File: src/rtl/decode_stage.sv
// Decode stage for a minimal RV32I subset (ADD, ADDI).
// Holds the 32-entry register file, decodes one instruction per accept and
// presents registered operands to the ALU behind a valid/ready handshake.
// Unsupported instructions are consumed and flagged with a one-cycle pulse.
module decode_stage (
    input  logic        clk,
    input  logic        reset,
    input  logic        in_valid,
    output logic        in_ready,
    input  logic [31:0] instr,
    input  logic        wb_en,
    input  logic [4:0]  wb_rd,
    input  logic [31:0] wb_data,
    output logic        out_valid,
    input  logic        out_ready,
    output logic [31:0] op1,
    output logic [31:0] op2,
    output logic        is_add,
    output logic        is_addi,
    output logic [4:0]  rd,
    output logic        illegal
);

    localparam logic [6:0] OPC_OP     = 7'b0110011;
    localparam logic [6:0] OPC_OP_IMM = 7'b0010011;

    logic [31:0] regs [32];

    logic [6:0]  f_opcode;
    logic [4:0]  f_rd;
    logic [2:0]  f_funct3;
    logic [4:0]  f_rs1;
    logic [4:0]  f_rs2;
    logic [6:0]  f_funct7;

    logic        dec_add;
    logic        dec_addi;
    logic        dec_legal;
    logic        accept;
    logic        consume;
    logic [31:0] rs1_val;
    logic [31:0] rs2_val;
    logic [31:0] imm_val;

    assign f_opcode = instr[6:0];
    assign f_rd     = instr[11:7];
    assign f_funct3 = instr[14:12];
    assign f_rs1    = instr[19:15];
    assign f_rs2    = instr[24:20];
    assign f_funct7 = instr[31:25];

    assign dec_add   = (f_opcode == OPC_OP) && (f_funct3 == 3'b000) && (f_funct7 == 7'b0000000);
    assign dec_addi  = (f_opcode == OPC_OP_IMM) && (f_funct3 == 3'b000);
    assign dec_legal = dec_add || dec_addi;
    assign imm_val   = {{20{instr[31]}}, instr[31:20]};

    // The stage can take a new instruction whenever its output slot is empty or being drained.
    assign in_ready = !out_valid || out_ready;
    assign accept   = in_valid && in_ready;
    assign consume  = out_valid && out_ready;

    // Operand read: x0 is hardwired to zero, and a writeback landing this cycle is forwarded.
    always_comb begin
        rs1_val = '0;
        rs2_val = '0;
        if (f_rs1 != 5'd0) begin
            if (wb_en && (wb_rd == f_rs1)) begin
                rs1_val = wb_data;
            end else begin
                rs1_val = regs[f_rs1];
            end
        end
        if (f_rs2 != 5'd0) begin
            if (wb_en && (wb_rd == f_rs2)) begin
                rs2_val = wb_data;
            end else begin
                rs2_val = regs[f_rs2];
            end
        end
    end

    // Register file writeback runs regardless of any output stall; writes to x0 are dropped.
    always_ff @(posedge clk or negedge reset) begin
        if (!reset) begin
            for (int i = 0; i < 32; i++) begin
                regs[i] <= '0;
            end
        end else if (wb_en && (wb_rd != 5'd0)) begin
            regs[wb_rd] <= wb_data;
        end
    end

    // Output slot: load on a legal accept, empty on drain, otherwise hold; illegal pulses once.
    always_ff @(posedge clk or negedge reset) begin
        if (!reset) begin
            out_valid <= 1'b0;
            op1       <= '0;
            op2       <= '0;
            is_add    <= 1'b0;
            is_addi   <= 1'b0;
            rd        <= '0;
            illegal   <= 1'b0;
        end else begin
            illegal <= accept && !dec_legal;
            if (accept && dec_legal) begin
                out_valid <= 1'b1;
                op1       <= rs1_val;
                op2       <= dec_add ? rs2_val : imm_val;
                is_add    <= dec_add;
                is_addi   <= dec_addi;
                rd        <= f_rd;
            end else if (consume) begin
                out_valid <= 1'b0;
                is_add    <= 1'b0;
                is_addi   <= 1'b0;
            end
        end
    end

endmodule
File: config.mk
export PLATFORM = asap7
export DESIGN_NAME = decode_stage
export DESIGN_NICKNAME = d
export VERILOG_FILES = /design/src/rtl/decode_stage.sv
export SDC_FILE = /design/constraint.sdc
export NUM_CORES = 2
export LEC_CHECK = 0
export BUFFER_PORTS_ARGS = -buffer_cell BUFx2_ASAP7_75t_R
export CORE_AREA = 1 1 61 61.2
export CORNER = BC
export DETAILED_ROUTE_END_ITERATION = 6
export DIE_AREA = 0 0 62 62.2
export PLACE_DENSITY_LB_ADDON = 0.12
export SYNTH_ARGS = -nofsm -noshare
export SYNTH_HDL_FRONTEND = slang
export SYNTH_SLANG_ARGS = --single-unit
export TNS_END_PERCENT = 5
File: constraint.sdc
# times in ps, capacitances in fF
create_clock -name clk -period 295 [get_ports clk]
set_input_delay 59 -clock clk [delete_from_list [all_inputs] [get_ports clk]]
set_output_delay 59 -clock clk [all_outputs]
set_load 1 [all_outputs]
# --- Word-level counts from Yosys, hierarchy flattened ---
# Index checks and enable logic that the tools add are counted.
# W data, S select, Z words.
classes:
  addsub: 0
  multipliers: 0
  div: 0
  n_lt_le_gt_ge: 4
  n_eq_ne: 4
  shift: 0
  n_mux: 18
  n_bitwise: 3
  reduce_logical: 21
op_table:
  columns: ["op", "count"]
  rows:
  - ["$bwmux W1024", 1]
  - ["$bmux W32 S5", 2]
  - ["$mux W32", 10]
  - ["$demux W32 S5", 1]
  - ["$ge A6 B6 Y1 const B", 3]
  - ["$not A5 Y6", 3]
  - ["$reduce_bool A5 Y1", 3]
  - ["$logic_and A1 B1 Y1", 11]
  - ["$eq A5 B5 Y1", 2]
  - ["$eq A7 B5 Y1 const B", 1]
  - ["$eq A7 B6 Y1 const B", 1]
  - ["$logic_not A7 Y1", 1]
  - ["$lt A6 B1 Y1 const B", 1]
  - ["$mux W1", 4]
  - ["$logic_not A3 Y1", 1]
  - ["$logic_not A1 Y1", 2]
  - ["$logic_or A1 B1 Y1", 2]
  - ["$reduce_bool A2 Y1", 1]
word_totals:
  regBits: 1097
  latch_bits: 0
  ram_bits: 0
  romBits: 0
  output_inout_bits: 74
  n_memories: 0

# --- Longest topological paths before layout ---
depth:
  ltp_word: 7
  depth_mapped: 11

# --- Worst setup path before layout ---
# Ideal clock, no wire load.
synth_path:
  path_type: "input to register"
  start: "input port instr[21]"
  end: "register op2[30]"
  setup_ps: 15.1
  arrival_ps: 245.4
  setup_slack_ps: 34.5
  stages: 11
  path_buffers: 4
  path_cell_list: "BUFx3 -> BUFx3 -> BUFx4f -> BUFx2 -> OR2x2 -> OAI21x1 -> AO21x1 -> AOI22x1 -> OA211x2 -> AO21x1 -> AOI21x1"
synth_between:
  elab_chain_cells: 7
  word_cells_on_any_way: 10
synth_lines:
  columns: ["element", "line_no", "rtl"]
  rows:
  - ["start, declared", "10", "input logic [31:0] instr,"]
  - ["$not A5 Y6 (not written as such)", "77", "rs2_val = regs[f_rs2];"]
  - ["$bmux W32 S5", "77", null]
  - ["$mux W32 (not written as such) (2 in a row)", "77", null]
  - ["$mux W32", "74", "if (wb_en && (wb_rd == f_rs2)) begin"]
  - ["$mux W32 (*)", "73", "if (f_rs2 != 5'd0) begin"]
  - ["$mux W32 (*)", "108", "op2 <= dec_add ? rs2_val : imm_val;"]
  - ["end signal, assigned", "108", null]
  - ["end, declared", "17", "output logic [31:0] op2,"]
# Every way passes the cells marked *; elsewhere a longest branch is shown, timed or not. The select of a mux whose other input is x is not followed.
# A chain may end at the register's enable or synchronous reset.

# --- Final worst setup path ---
layout_path:
  start: "input port instr[20]"
  end: "register op2[1]"
# The elaborated chain is that of the path after synthesis.

==> impl_metrics.tcl <==
set metrics [dict create \
    path_clk_slew_ps 14 \
    slew_headroom_pct 16.5 \
    fin_crit_sh_pct 94.4 \
    critPathArrivalTime_ps 365 \
    tightest_slew_ps 267 \
    cts_tree "done" \
    min_delay_path_depth 4 \
    drt_pass1_iterations 5 \
    leakagePower_uw 0.590 \
    synth_ff_type "DFFASRHQNx1" \
    synth_cells 7426 \
    clock_sinks 1065 \
    ant_nets 0 \
    crit_top_cell "BUFx6f" \
    startpoint_type "input port" \
    outcome "finished, final reports clean" \
    drt_iter0_markers 2048 \
    die_w_um 62 \
    ys_ff_latch 1065 \
    required_ps 381 \
    ioPinCount 148 \
    cts_buffer_depth 4 \
    fin_worst_skew_ps 8.22 \
    yosysSeqAreaShare_pct 41.8 \
    cts_setup_buffers 0 \
    setup-violations-final 0 \
    rsz0062_at_grt "no" \
    clk_latency_ps 96 \
    hold_class "in2reg" \
    tns_ps 0 \
    power_density_nw_per_um2 17600 \
    cp_cell_sequence "BUFx8 > INVx3 > BUFx6f > AND4x1 > NOR3x1 > BUFx6f > AND2x2 > AO21x1 > OA21x2" \
    hold_viol_final 0 \
    place_congestion 0.596 \
    drive_gt1_share_pct 26.1 \
    grtUsagem3_pct 24.5 \
    rows 222 \
    cts_root_buf "BUFx16f" \
    grt_use_m2_pct 28.6 \
    max_stage_delay_ps 38 \
    chipHeight_um 62.2 \
    vdd_ir_drop_max_v 0.00684 \
    maxCapViolations 0 \
    dp_hpwl_um 27200 \
    critPathKind "in2reg" \
    wl_m2_um 15800 \
    drc 0 \
    cts_buffers 70 \
    grt_pass1_wl_um 52600 \
    core_area_um2 3590 \
    viasPerCell 8.64 \
    portBuffers 147 \
    mappedNetlistArea_um2 967 \
    wirelength_um 39700 \
    yosysUniqueCellTypes 38 \
    synth.top_cell.area_share_pct 41.8 \
    worst_r2r_path_depth 8 \
    finalNetCount 8798 \
    diodes 0 \
    min_period_ps 278 \
    cpMaxStageDelayCell "AND4x1" \
    cp_max_fo 18 \
    syn_avg_cell_area_um2 0.130 \
    dp_slack_ps -70.0 \
    wl_per_cell_um 4.21 \
    grt_pass1_vias 65482 \
    m4_usage_pct 2.73 \
    grt_busiest_layer "M2" \
    route.m3.wl_um 19400 \
    initial_core_util_pct 26.9 \
    synth_area_leaders "DFFASRHQNx1 42%, AO21x1 12%, NOR2x1 9.6%" \
    finalMaxSlewViolations 0 \
    die-area_um2 3860 \
    total_power_uw 19500 \
    setup_slack_ps 16.6 \
    yosysWarnings 1 \
    synth_largest_area_cell "DFFASRHQNx1" \
    num_vias 81541 \
    m4_length_um 3480 \
    grt_max_degree 54 \
    synth_async_sr_flop_share_pct 100 \
    fmax_ghz 3.59 \
    syn_to_final_growth_pct 14.5 \
    crit_path_end_kind "flop" \
    gr-total-overflow 0 \
    htreeDepth 3 \
    grt.total_usage_pct 11.9 \
]
==> worst max-delay path: cells and delay by family <==
kind / cells / cell delay [ps]
buffers and inverters: 4 / 99
AND/OR/NAND/NOR: 3 / 106
AO/OA/AOI/OAI: 2 / 42
==> cell usage after synthesis (all sizes together) (23+ instances only) <==
master     instances
AO21            1380
DFFASRHQN       1065
OR2              128
AO221             65
OR4               67
AND3             102
OR3              193
OA211            778
AOI211            24
INV              578
OA21             164
BUF              739
NOR2            1066
AND2             145
OAI21             58
AO32              42
AOI21             23
NAND2            718
==> metal layers <==
metal	share of wire, %	vias to the layer above
M7	0	-
M6	0.025	0
M5	2.4	12
M4	8.7	503
M3	49	5197
M2	40	49129
M1	-	26700
==> what timing repair did <==
item / in CTS / in global routing
hold buffers: 118 / 0
hold endpoints to repair: 548 / 0
gates resized for setup: 0 / 0
==> through the flow <==
step / instance area (um2) / cells / hold slack, ps / utilization [%]
final: 1110 / 9440 / 24.8 / 30.8
after global routing: 1110 / 9440 / 15.0 / 30.8
after CTS: 1110 / 9440 / 0.270 / 30.8
after detailed placement: 1060 / 9202 / 48.0 / 29.6
after global placement: 1060 / 9202 / 47.8 / 29.6
after floorplan: 1010 / 8490 / 42.1 / -
==> state kept, by name (all words and copies together) (netlist names) <==
signal,flops
out_valid,1
regs,992
op2,32
op1,32
is_addi,1
is_add,1
rd,5
illegal,1
==> cell families after synthesis <==
| family | synth area share (%) |
|---|---|
| other | 0.00452 |
| and+or+nand+nor | 22.1 |
| DFF | 41.8 |
| AOI/OAI and AO/OA | 27.6 |
| xor gates and xnor gates | 0.166 |
| buffers and inverters | 8.36 |
==> final timing paths <==
path | start | endpoint | slack, ps
min in group asynchronous | reset | regs[92]$_DFFE_PN0P_ | 25
setup / recovery | instr[20] | op2[1]$_DFFE_PN0P_ | 17
max in group asynchronous | reset | regs[609]$_DFFE_PN0P_ | 123
hold / removal | wb_data[15] | regs[335]$_DFFE_PN0P_ | 25
setup reg to reg | out_valid$_DFFE_PN0P_ | op2[26]$_DFFE_PN0P_ | 32
hold reg to reg | op1[25]$_DFFE_PN0P_ | op1[25]$_DFFE_PN0P_ | 50
==> power by group <==
part	switching (uW)	leakage (uW)	internal, uW
Combinational	2590	0.425	3140
Clock	2190	0.0370	3610
Sequential	1370	0.128	6570
Total	6140	0.590	13300
==> placed cells by master (no fill, tap or decap), types with 65 or more instances in the layout <==
cell,instances
AND2x2,145
AND3x1,91
AO21x1,1380
AO221x1,65
BUFx2,277
BUFx24,68
BUFx3,360
BUFx6f,272
DFFASRHQNx1,1065
INVx1,571
NAND2x1,718
NOR2x1,1065
OA211x2,778
OA21x2,164
OR2x2,128
OR3x1,193
OR4x1,67
TIEHIx1,1065
==> final cells by class <==
class                           count  area [um2]
Clock inverter                     11        1.11
Timing Repair Buffer              901        92.7
Tap cell                          668        19.5
Fill cell                       16938        2490
Multi-Input combinational cell   5043         482
Sequential cell                  1065         404
Clock buffer                      109        35.9
Inverter                          578        25.5
Tie cell                         1065        46.6
Note: power is estimated with default switching activity, not from simulation.
